$ cat src/rtl/addac_div4.sv
// Sequential restoring divider: one quotient bit per clock via shift-and-subtract.
// Optional macro ADDAC_DIV_ZERO_CHECK_EN short-circuits a zero divisor to a 1-cycle result.
module addac_div4 #(
  parameter int WIDTH = 4
) (
  input  logic             clk,
  input  logic             rst,
  input  logic             start,
  input  logic [WIDTH-1:0] dividend,
  input  logic [WIDTH-1:0] divisor,
  output logic             busy,
  output logic             done,
  output logic [WIDTH-1:0] quotient,
  output logic [WIDTH-1:0] remainder,
  output logic             div_by_zero,
  output logic [1:0]       dbg_state
);

  localparam int CW = $clog2(WIDTH);

  typedef enum logic [1:0] {
    S_IDLE = 2'd0,
    S_RUN  = 2'd1,
    S_DONE = 2'd2
  } state_e;

  // Handshake: start is accepted on any rising edge where the block is in IDLE
  // or DONE (busy=0); operands are captured on that same edge. done pulses for
  // one cycle when quotient/remainder/div_by_zero take their new values, and
  // those outputs hold until the next accepted start completes or reset.

  state_e           state_q;
  logic [WIDTH-1:0] r_q, q_q, d_q;
  logic [CW-1:0]    cnt_q;

  logic [WIDTH:0]   t;
  logic [WIDTH+1:0] sum;
  logic             ge;
  logic [WIDTH-1:0] r_d, q_d;

  // Subtract by adding the inverted divisor with carry-in 1; carry-out means T >= D.
  assign t   = {r_q, q_q[WIDTH-1]};
  assign sum = {1'b0, t} + {1'b0, ~{1'b0, d_q}} + (WIDTH+2)'(1);
  assign ge  = sum[WIDTH+1];
  assign r_d = ge ? sum[WIDTH-1:0] : t[WIDTH-1:0];
  assign q_d = {q_q[WIDTH-2:0], ge};

  assign dbg_state = state_q;

`ifdef ADDAC_DIV_ZERO_CHECK_EN
  logic dz_q;
  assign div_by_zero = dz_q;
`else
  assign div_by_zero = 1'b0;
`endif

  always_ff @(posedge clk) begin
    if (rst) begin
      state_q   <= S_IDLE;
      r_q       <= '0;
      q_q       <= '0;
      d_q       <= '0;
      cnt_q     <= '0;
      busy      <= 1'b0;
      done      <= 1'b0;
      quotient  <= '0;
      remainder <= '0;
`ifdef ADDAC_DIV_ZERO_CHECK_EN
      dz_q      <= 1'b0;
`endif
    end else begin
      done <= 1'b0;
      unique case (state_q)
        S_IDLE, S_DONE: begin
          if (start) begin
            r_q   <= '0;
            q_q   <= dividend;
            d_q   <= divisor;
            cnt_q <= CW'(WIDTH-1);
`ifdef ADDAC_DIV_ZERO_CHECK_EN
            if (divisor == '0) begin
              state_q   <= S_DONE;
              done      <= 1'b1;
              quotient  <= '1;
              remainder <= dividend;
              dz_q      <= 1'b1;
            end else
`endif
            begin
              state_q <= S_RUN;
              busy    <= 1'b1;
            end
          end else begin
            state_q <= S_IDLE;
          end
        end
        S_RUN: begin
          r_q   <= r_d;
          q_q   <= q_d;
          cnt_q <= cnt_q - 1'b1;
          if (cnt_q == '0) begin
            state_q   <= S_DONE;
            busy      <= 1'b0;
            done      <= 1'b1;
            quotient  <= q_d;
            remainder <= r_d;
`ifdef ADDAC_DIV_ZERO_CHECK_EN
            dz_q      <= 1'b0;
`endif
          end
        end
        default: state_q <= S_IDLE;
      endcase
    end
  end

endmodule

$ cat config.mk
export PLATFORM = asap7
export DESIGN_NAME = addac_div4
export DESIGN_NICKNAME = d
export VERILOG_FILES = /design/src/rtl/addac_div4.sv
export SDC_FILE = /design/constraint.sdc
export NUM_CORES = 1
export LEC_CHECK = 0
export BUFFER_PORTS_ARGS = -buffer_cell BUFx4_ASAP7_75t_R
export CAP_MARGIN = 20
export CORE_MARGIN = 1
export CORE_UTILIZATION = 35
export CORNER = TC
export CTS_BUF_LIST = BUFx4_ASAP7_75t_R
export DETAILED_ROUTE_END_ITERATION = 10
export MAX_ROUTING_LAYER = M5
export PLACE_DENSITY = 0.54
export SETUP_SLACK_MARGIN = 5.0
export SLEW_MARGIN = 20
export SYNTH_ARGS = -nofsm -noshare
export SYNTH_HDL_FRONTEND = slang
export SYNTH_SLANG_ARGS = --single-unit
$ cat constraint.sdc
# times in ps, capacitances in fF
create_clock -name clk -period 311 [get_ports clk]
set_clock_uncertainty 20 [all_clocks]
set_input_delay 0 -clock clk [delete_from_list [all_inputs] [get_ports clk]]
set_output_delay 0 -clock clk [all_outputs]
set_load 3 [all_outputs]
Word level (Yosys, flattened, before mapping)

Index checks and enable logic that the tools add are counted.

Register bits after elaboration: 26
Input bits: 11
Word-level logic and storage cells: 41

Add/subtract/negate cells: 3
Eq/ne operators: 4
Multiplexer cells: 14
Bitwise operators: 2
Reductions and logical operators: 9

Operators with widths:

| cell                                                                   | count |
|---|---|
| 4-bit one-hot mux with 2 select lines                                  | 2 |
| 4-bit two-way mux                                                      | 3 |
| 2-bit one-hot mux with 2 select lines                                  | 2 |
| 5-bit by 5-bit adder with 6-bit output                                 | 1 |
| 6-bit by 1-bit adder with 6-bit output (second input constant)         | 1 |
| 2-bit AND reduction                                                    | 3 |
| 4-bit NOT with 5-bit output                                            | 1 |
| 2-bit logical NOT                                                      | 2 |
| 1-bit two-way mux                                                      | 4 |
| 2-bit two-way mux                                                      | 2 |
| 2-bit != test (second input constant)                                  | 2 |
| 2-bit OR reduction                                                     | 2 |
| 3-bit AND reduction                                                    | 1 |
| 2-bit by 1-bit equality test with 1-bit output (second input constant) | 1 |
| 2-bit equality test (second input constant)                            | 1 |
| 1-bit one-hot mux with 2 select lines                                  | 1 |
| 2-bit nonzero test                                                     | 1 |
| 2-bit by 1-bit subtractor with 2-bit output (second input constant)    | 1 |
| 1-bit NOT                                                              | 1 |

Logic depth before layout (Yosys ltp)

Gate-level depths: netlist of the first run.

Depth after elaboration: 5
Gate-level depth with buffers: 7
Gate-level depth less buffers: 7

Worst setup path after synthesis of the first run

OpenSTA, ideal clock, no wires.

Path kind: reg-to-reg
From: register q_q[3]
To: register r_q[2]
Setup time: 19.6 ps
Data arrival time: 245.5 ps
Required time: 271.4 ps
Path slack: 26.0 ps
Cell stages (with the launch flop): 8
Period minus slack after synthesis: 285.0 ps
Cells stage by stage: DFFHQNx1 -> INVx2 -> OR2x2 -> FAx1 -> XNOR2x2 -> XNOR2x2 -> AND3x1 -> AO211x2

Cells in the longest elaborated chain, start to end: 4

RTL lines:

| item                                   | RTL line | text |
|---|---|---|
| from (decl)                            | 33       | `logic [WIDTH-1:0] r_q, q_q, d_q;` |
| from (signal assigned)                 | 77       | `q_q <= dividend;` |
| from (signal assigned)                 | 99       | `q_q <= q_d;` |
| 5-bit by 5-bit adder with 6-bit output | 43       | `assign sum = {1'b0, t} + {1'b0, ~{1'b0, d_q}} + (WIDTH+2)'(1);` |
| 6-bit by 1-bit adder with 6-bit output | 43       |  |
| 4-bit two-way mux                      | 45       | `assign r_d = ge ? sum[WIDTH-1:0] : t[WIDTH-1:0];` |
| 4-bit one-hot mux with 2 select lines  | 73       | `unique case (state_q)` |
| to (signal assigned)                   | 98       | `r_q <= r_d;` |
| to (decl)                              | 33       |  |

Every way passes these cells.
A chain may end at the register's enable or synchronous reset.

Final worst setup path of the first run

Ends and elaborated chain as after synthesis.

==> flow_summary.yaml, run 1 <==
placed_design:
  place_inst: 230
  place.gp.congestion: 0.549
  dpl-instance-area_um2: 23.7
  port_buffers: 22
  dp_hpwl_um: 282
final_layout:
  syn_to_final_growth_pct: 28.2
  n_antenna_cell: 0
  fin_cells: 259
  design_area_um2: 25.9
  postLayoutCoreUtil: 0.470
  layout.nets: 218
  multiInputGateArea_um2: 10.7
  fill_cells: 296
  drive_gt1_frac: 0.463
  regArea_um2: 7.58
power_and_ir_drop:
  p_comb_frac: 0.297
  internal_power_w: 0.000164
  switchingPower_w: 0.0000767
  swShare: 0.318
  irDropWorstVdd_mv: 2.25
  seqPwrFrac: 0.489
  power_leakage_nw: 23.4
  p_per_area_nw_per_um2: 9310
  clkPwrFrac: 0.214
synthesis:
  synth_top_area_share: 0.376
  ys.flop_type: "DFFHQNx1"
  synthTopCellsByArea: "DFFHQNx1 (38%), OA211x2 (8.1%), NAND2x1 (6.5%), OR3x1 (4.8%), INVx1 (4.3%)"
  synth_cells: 158
  ys_seq_elements: 26
  synth_warnings: 1
  async_reset_ff_frac: 0
  yosysTopAreaCell: "DFFHQNx1"
  synth_cell_types: 35
  yosysSeqAreaShare: 0.376
  synth_area_um2: 20.2
  avgSynthCellArea_um2: 0.128
  synth_commonest_cells: "DFFHQNx1 (26), INVx1 (20), NAND2x1 (15)"
  post-synth-top-count-cell: "DFFHQNx1"
  syn-num-nets: 170
floorplan:
  initial_utilization: 0.366
  die_h_um: 9.59
  coreArea_um2: 55.1
  die_x_um: 9.59
  io_pins: 24
  dieArea_um2: 92.0
  rows: 27
timing:
  rsz0062_at_grt: "false"
  setup_viol: 0
  post-route-period-util: 0.935
  finalMaxSlewViolations: 0
  tightest_slew_ps: 139
  holdWs_ps: 2.47
  max_slew_margin: 0.565
  setup_tns_ps: 0
  fin_crit_ps: 291
  hold_viol: 0
  fmax_mhz: 3440
grt:
  grt.overflow.total: 0
  track_usage: 0.0744
  grt_pass1_vias: 1519
  grt_max_degree: 25
  grt_pass1_wl_um: 662
drt:
  via_count: 1543
  first_pass_iters: 4
  wl_per_cell_um: 1.51
  viasPerCell: 5.96
  wl_m2_um: 171
  antenna_left: 0
  detail_route.iter0.violations: 29
  drc_errors: 0
  dr_wl_m4_um: 30
  routed_wl_um: 390
  route.m3.wl_um: 172
critical_path:
  cpMostUsedCell: "XNOR2x2"
  cp_slowest_cell: "DFFHQNx1"
  cp-end-kind: "flip-flop"
  path_cells: "INVx2 > OR2x2 > FAx1 > XNOR2x2 > XNOR2x2 > AND3x1 > AO211x2"
  critPathLaunchType: "flip-flop"
  cp.arrival_ps: 319
  crit_family: "XOR/XNOR gates"
  slowest_delay_ps: 67
  critPathRequiredTime_ps: 339
  path_buf_inv: 1
  crit_path_max_fanout: 4
  criticalPathCategory: "reg -> reg"
job:
  max_cap_violations: 0
cts:
  cts_buffer_depth: 2
  cts_setup_buffers: 0
  root_buffer: "BUFx4"
  cts_tree: "built"
  cts_buffers: 3
  clock-sinks: 26
  clkLatencyLatePin_ps: 56
  htreeDepth: 1
  clk_pin_slew_worst_paths_ps: 29
  cts_hold_buf: 25
  cts_resized: 0
outcome:
  status: "complete, no violations"
min_path:
  hp-class: "in -> reg"
worst paths after layout:
path	startpoint	to	cells past startpoint	slack [ps]
min reg2reg	remainder[2]$_SDFFE_PP0P_	remainder[2]$_SDFFE_PP0P_	2	46
min	dividend[0]	q_q[0]$_SDFFE_PP0P_	6	2
max	q_q[3]$_SDFFE_PP0P_	r_q[2]$_SDFFE_PP0P_	7	20
max reg2reg	q_q[3]$_SDFFE_PP0P_	r_q[2]$_SDFFE_PP0P_	7	20
worst reg2reg max path, stage delays in order (launching register included):
cell and delay [ps]:
DFFHQNx1 67, INVx2 17, OR2x2 28, FAx1 24, XNOR2x2 42, XNOR2x2 31, AND3x1 26, AO211x2 27
stage by stage:
| step | setup slack (ps) | total power [W] |
|---|---|---|
| after CTS | 21.0 | 0.000242 |
| final | 20.1 | 0.000241 |
| after detailed placement | 18.2 | 0.000187 |
| after global routing | 13.1 | 0.000249 |
| after floorplan | 26.0 | 0.000175 |
| after global placement | 20.6 | 0.000187 |
power groups by stage:
| stage | Clock [W] | Combinational (W) | Sequential, W |
|---|---|---|---|
| final | 0.0000516 | 0.0000716 | 0.000118 |
| after global routing | 0.0000552 | 0.0000751 | 0.000118 |
| after CTS | 0.0000523 | 0.0000717 | 0.000118 |
| after detailed placement | 0 | 0.0000652 | 0.000122 |
| after global placement | 0 | 0.0000651 | 0.000122 |
| after floorplan | 0 | 0.0000528 | 0.000122 |
metal layers:
layer | vias to the layer above | track usage | part of all wire
M1 | 639 | - | -
M2 | 809 | 0.135 | 0.44
M3 | 78 | 0.106 | 0.44
M4 | 17 | 0.0151 | 0.077
M5 | 0 | 0.0229 | 0.038
M6 | 0 | - | 0
M7 | - | - | 0
flip-flops by register name, indices dropped and copies added, names as in the netlist:
signal and count:
busy 1, cnt_q 2, d_q 4, dbg_state 2, done 1, q_q 4
quotient 4, r_q 4, remainder 4
area by class of cell:
class,instances,area share
clock buffer,3,0.0118
clock inverter,1,0.00282
inverter,25,0.0473
multi-input combinational,98,0.412
sequential,26,0.293
tap,54,0.0608
tie,1,0.00169
timing repair buffer,51,0.171
cell usage in the layout (no fill, tap or decap), drive strengths merged, types with 2 or more instances in the layout:
master and instances:
BUF 54, DFFHQN 26, INV 26, NAND2 15
OA211 14, OR3 11, AND4 8, AND2 6
AO21 6, NOR2 6, AOI21 5, OA21 4
OR2 2, XNOR2 2, AOI211 2, AO211 2
AND3 2, AO32 2, AO33 2, AO221 2
kinds of logic (layout without fill, tap and decap cells):
group | count (synthesis) | in the layout | synth area share
AND/OR/NAND/NOR | 52 | 52 | 0.235
AO/OA/AOI/OAI | 42 | 42 | 0.259
buffers and inverters | 33 | 80 | 0.0939
flip-flops | 26 | 26 | 0.376
XOR/XNOR | 3 | 3 | 0.0246
adder cells (fa/ha/maj) | 1 | 1 | 0.0101
other | 1 | 1 | 0.00217
Power figures use the tool's default switching activity.
==> inputs of run 2 (changes only) <==
--- a/config.mk
+++ b/config.mk
@@ -8,12 +8,12 @@
 export BUFFER_PORTS_ARGS = -buffer_cell BUFx4_ASAP7_75t_R
 export CAP_MARGIN = 20
 export CORE_MARGIN = 1
-export CORE_UTILIZATION = 35
+export CORE_UTILIZATION = 49
 export CORNER = TC
 export CTS_BUF_LIST = BUFx4_ASAP7_75t_R
 export DETAILED_ROUTE_END_ITERATION = 10
 export MAX_ROUTING_LAYER = M5
-export PLACE_DENSITY = 0.54
+export PLACE_DENSITY = 0.71
 export SETUP_SLACK_MARGIN = 5.0
 export SLEW_MARGIN = 20
 export SYNTH_ARGS = -nofsm -noshare
==> run 2 against run 1 <==
Net effect:
- register-to-register slack about the same
- fmax down 0.12%
- setup slack worse by 0.34 ps
- non-clock buffer count down 1
- core utilization up 18 points
- combinational power about the same
- largest cell class unchanged
==> flow_summary.yaml, run 2 (synthesized netlist as in run 1, its figures left out) <==
critical_path:
  path_buf_inv: 1
  crit_family: "XOR/XNOR gates"
  cp-end-kind: "flip-flop"
  crit_cells: 7
  cpMostUsedCell: "XNOR2x2"
  slowest_delay_ps: 67
  criticalPathCategory: "reg -> reg"
  r2r_cells: 7
  critPathLaunchType: "flip-flop"
  cp.arrival_ps: 318
  cp_slowest_cell: "DFFHQNx1"
  path_cells: "INVx2 > OR2x2 > FAx1 > XNOR2x2 > XNOR2x2 > AND3x1 > AO211x2"
  critPathRequiredTime_ps: 337
  crit_path_max_fanout: 4
drt:
  antenna_left: 0
  routed_wl_um: 382
  drc_errors: 0
  wl_per_cell_um: 1.53
  via_count: 1598
  viasPerCell: 6.39
  detail_route.iter0.violations: 19
  first_pass_iters: 4
grt:
  grt_max_degree: 25
  grt.overflow.total: 0
  track_usage: 0.0939
  grt_pass1_wl_um: 644
  grt_pass1_vias: 1500
timing:
  rsz0062_at_grt: "false"
  setup_viol: 0
  finalMaxSlewViolations: 0
  post-route-period-util: 0.936
  tightest_slew_ps: 137
  fmax_mhz: 3430
  hold_viol: 0
  fin_crit_ps: 291
  max_slew_margin: 0.571
  setup_tns_ps: 0
  layout_setup_ws_ps: 19.8
floorplan:
  dieArea_um2: 70.8
  die_x_um: 8.42
  rows: 23
  coreArea_um2: 39.6
  io_pins: 24
  die_h_um: 8.42
  initial_utilization: 0.510
placed_design:
  port_buffers: 22
  pre_cts_ws_ps: 18.4
  dp_hpwl_um: 273
  place.gp.congestion: 0.529
  place_inst: 221
power_and_ir_drop:
  p_comb_frac: 0.300
  swShare: 0.315
  clkPwrFrac: 0.205
  p_per_area_nw_per_um2: 9330
  switchingPower_w: 0.0000750
  power_leakage_nw: 23.2
  internal_power_w: 0.000163
  seqPwrFrac: 0.495
  irDropWorstVdd_mv: 3.43
final_layout:
  fin_cells: 250
  final_common_cell: "DFFHQNx1"
  fill_cells: 212
  postLayoutCoreUtil: 0.646
  syn_to_final_growth_pct: 26.6
  regArea_um2: 7.58
  n_antenna_cell: 0
  multiInputGateArea_um2: 10.7
  layout_common_cells: "DFFHQNx1 (26), BUFx4 (25), BUFx2 (25), INVx1 (20), NAND2x1 (15)"
  layout.nets: 217
  drive_gt1_frac: 0.461
min_path:
  hp-class: "in -> reg"
  min_path_cells: 6
cts:
  clkLatencyLatePin_ps: 55
  cts_resized: 0
  cts_setup_buffers: 0
  cts_hold_buf: 25
  clk_pin_slew_worst_paths_ps: 28
  htreeDepth: 1
  cts_buffers: 3
  clock-sinks: 26
  cts_buffer_depth: 2
  root_buffer: "BUFx4"
  cts_tree: "built"
job:
  max_cap_violations: 0
outcome:
  status: "complete, no violations"
## run 2: changes by cell type in the layout (fill, tap and decap cells not counted), sizes merged
cell / before / now
BUF: 54 / 53
## run 2: worst paths after layout
kind                                                start                        end  slack, ps
worst max-delay path                  q_q[3]$_SDFFE_PP0P_        r_q[2]$_SDFFE_PP0P_         20
worst min register to register  remainder[2]$_SDFFE_PP0P_  remainder[2]$_SDFFE_PP0P_         47
worst min-delay path                          dividend[0]        q_q[0]$_SDFFE_PP0P_          4
worst max register to register        q_q[3]$_SDFFE_PP0P_        r_q[2]$_SDFFE_PP0P_         20
## run 2: power groups by stage
stage	combinational, W	sequential [W]	clock [W]
after global routing	0.0000745	0.000118	0.0000525
after CTS	0.0000711	0.000118	0.0000498
after detailed placement	0.0000646	0.000122	0
final	0.0000715	0.000118	0.0000489
after floorplan	0.0000528	0.000122	0
after global placement	0.0000640	0.000122	0
## run 2: worst min-delay path, delay by kind of cell
kind,cells,cell delay (ps)
AOI/OAI and AO/OA,2,27
and+or+nand+nor,1,11
buffers and inverters,3,56
## run 2: through the flow
stage	power, W	hold WS, ps	cell area (µm²)
floorplan	0.000175	-0.598	20.2
global placement	0.000186	9.94	23.4
detailed placement	0.000187	9.92	23.4
CTS	0.000239	2.58	25.5
global route	0.000245	5.06	25.5
finish	0.000238	3.61	25.5
## run 2: layout make-up
type	count	share of cell area
Multi-Input combinational cell	98	0.417
Inverter	25	0.0479
Tap cell	46	0.0525
Clock buffer	3	0.0120
Sequential cell	26	0.297
Clock inverter	1	0.00228
Timing Repair Buffer	50	0.170
Tie cell	1	0.00171
## run 2: metal layers
layer,part of all wire,vias up,routed length [µm],GRT usage
M2,0.42,861,159,0.163
M1,-,638,-,-
M3,0.47,79,181,0.140
M6,0,0,0,-
M7,0,-,0,-
M5,0.039,0,15,0.0284
M4,0.068,20,26,0.0192
==> inputs of run 3 (changes only) <==
--- a/config.mk
+++ b/config.mk
@@ -11,9 +11,11 @@
 export CORE_UTILIZATION = 49
 export CORNER = TC
 export CTS_BUF_LIST = BUFx4_ASAP7_75t_R
+export CTS_CLUSTER_SIZE = 24
 export DETAILED_ROUTE_END_ITERATION = 10
 export MAX_ROUTING_LAYER = M5
-export PLACE_DENSITY = 0.71
+export PLACE_DENSITY = 0.75
+export REMOVE_ABC_BUFFERS = 1
 export SETUP_SLACK_MARGIN = 5.0
 export SLEW_MARGIN = 20
 export SYNTH_ARGS = -nofsm -noshare
==> run 3 against run 2 <==
Net effect:
- routed wire length grew 0.52%
- core utilization increased by 0.074 points
- flip-flop and latch count stayed put
- clock power rose by 1%
- via count shrank 0.56%
- count of clock-buffer cells in the layout unchanged
- cell area is 0.11% higher
==> flow_summary.yaml, run 3 (synthesized netlist as in run 1, its figures left out) <==
final_layout:
  final_common_cell: "DFFHQNx1"
  fin_cells: 250
  syn_to_final_growth_pct: 26.7
  drive_gt1_frac: 0.461
  n_antenna_cell: 0
  layout.nets: 217
  postLayoutCoreUtil: 0.646
  layout_common_cells: "DFFHQNx1 (26), BUFx4 (25), BUFx2 (24), INVx1 (20), NAND2x1 (15)"
cts:
  cts_buffers: 3
  cts_buffer_depth: 2
  root_buffer: "BUFx4"
  clkLatencyLatePin_ps: 55
  cts_resized: 0
  htreeDepth: 1
  clock-sinks: 26
  clk_pin_slew_worst_paths_ps: 29
  cts_tree: "built"
  cts_setup_buffers: 0
power_and_ir_drop:
  p_comb_frac: 0.299
  clkPwrFrac: 0.208
  switchingPower_w: 0.0000747
  seqPwrFrac: 0.494
  irDropWorstVdd_mv: 3.98
  p_per_area_nw_per_um2: 9340
  internal_power_w: 0.000164
  power_leakage_nw: 23.3
  swShare: 0.313
critical_path:
  slowest_delay_ps: 67
  criticalPathCategory: "reg -> reg"
  crit_path_max_fanout: 4
  cp_slowest_cell: "DFFHQNx1"
  path_cells: "INVx2 > OR2x2 > FAx1 > XNOR2x2 > XNOR2x2 > AND3x1 > AO211x2"
  cpMostUsedCell: "XNOR2x2"
  critPathRequiredTime_ps: 334
  path_buf_inv: 1
  cp.arrival_ps: 317
  critPathLaunchType: "flip-flop"
  crit_family: "XOR/XNOR gates"
  cp-end-kind: "flip-flop"
floorplan:
  die_x_um: 8.42
  dieArea_um2: 70.8
  initial_utilization: 0.510
  coreArea_um2: 39.6
  die_h_um: 8.42
  rows: 23
  io_pins: 24
min_path:
  hp-class: "in -> reg"
timing:
  max_slew_margin: 0.570
  hold_viol: 0
  finalMaxSlewViolations: 0
  layout_setup_ws_ps: 17.8
  holdWs_ps: 0.789
  fmax_mhz: 3410
  setup_tns_ps: 0
  tightest_slew_ps: 138
  setup_viol: 0
  post-route-period-util: 0.943
  fin_crit_ps: 293
  rsz0062_at_grt: "false"
drt:
  antenna_left: 0
  viasPerCell: 6.36
  drc_errors: 0
  first_pass_iters: 2
  routed_wl_um: 384
  detail_route.iter0.violations: 35
  wl_per_cell_um: 1.54
  via_count: 1589
job:
  max_cap_violations: 0
placed_design:
  place.gp.congestion: 0.517
  port_buffers: 22
  pre_cts_ws_ps: 18.1
  place_inst: 222
  dp_hpwl_um: 270
grt:
  track_usage: 0.0969
  grt_pass1_wl_um: 681
  grt.overflow.total: 0
  grt_max_degree: 25
  grt_pass1_vias: 1602
outcome:
  status: "complete, no violations"
[run 3: cell types whose count changed in the layout (fill, tap and decap cells not counted)]
cell   change
BUFx2      -1
BUFx3      +1
INVx3      +1
INVx2      -1
[run 3: worst paths after layout]
| check | slack [ps] | end | startpoint | cells after the start |
|---|---|---|---|---|
| min | 0.8 | remainder[2]$_SDFFE_PP0P_ | rst | 5 |
| max | 18 | r_q[2]$_SDFFE_PP0P_ | q_q[3]$_SDFFE_PP0P_ | 7 |
| max reg2reg | 18 | r_q[2]$_SDFFE_PP0P_ | q_q[3]$_SDFFE_PP0P_ | 7 |
| min reg2reg | 47 | remainder[2]$_SDFFE_PP0P_ | remainder[2]$_SDFFE_PP0P_ | 2 |
[run 3: repair_timing]
item	CTS	global route
endpoints found under the hold margin	16	0
setup endpoints to repair	0	0
hold buffers	24	0
[run 3: metrics by stage]
stage               cell area (µm²)  total power (W)
finish                         25.6         0.000239
global route                   25.6         0.000246
CTS                            25.6         0.000239
detailed placement             23.4         0.000187
global placement               23.4         0.000186
floorplan                      19.5         0.000170
[run 3: power by group through the flow]
| stage | Clock, W | Sequential [W] | Combinational, W |
|---|---|---|---|
| floorplan | 0 | 0.000122 | 0.0000479 |
| global placement | 0 | 0.000122 | 0.0000642 |
| detailed placement | 0 | 0.000122 | 0.0000647 |
| CTS | 0.0000501 | 0.000118 | 0.0000711 |
| global route | 0.0000524 | 0.000119 | 0.0000750 |
| finish | 0.0000496 | 0.000118 | 0.0000713 |
[run 3: per-layer routing]
layer | track usage | up-vias | routed length [µm]
M4 | 0.0276 | 16 | 35
M6 | - | 0 | 0
M7 | - | - | 0
M3 | 0.146 | 86 | 183
M5 | 0.0195 | 0 | 13
M2 | 0.168 | 849 | 152
M1 | - | 638 | -
[run 3: final cells by class]
class / instances / area [µm²]
tie: 1 / 0.0437
tap: 46 / 1.34
sequential: 26 / 7.58
fill: 209 / 14.0
inverter: 25 / 1.22
clock buffer: 3 / 0.306
timing repair buffer: 50 / 4.34
multi-input combinational: 98 / 10.7
clock inverter: 1 / 0.0729
[run 3: tightest hold or removal path: stages]
cell and delay (ps):
BUFx2 13, BUFx4 27, BUFx2 25, AO21x1 17, AOI211x1 8
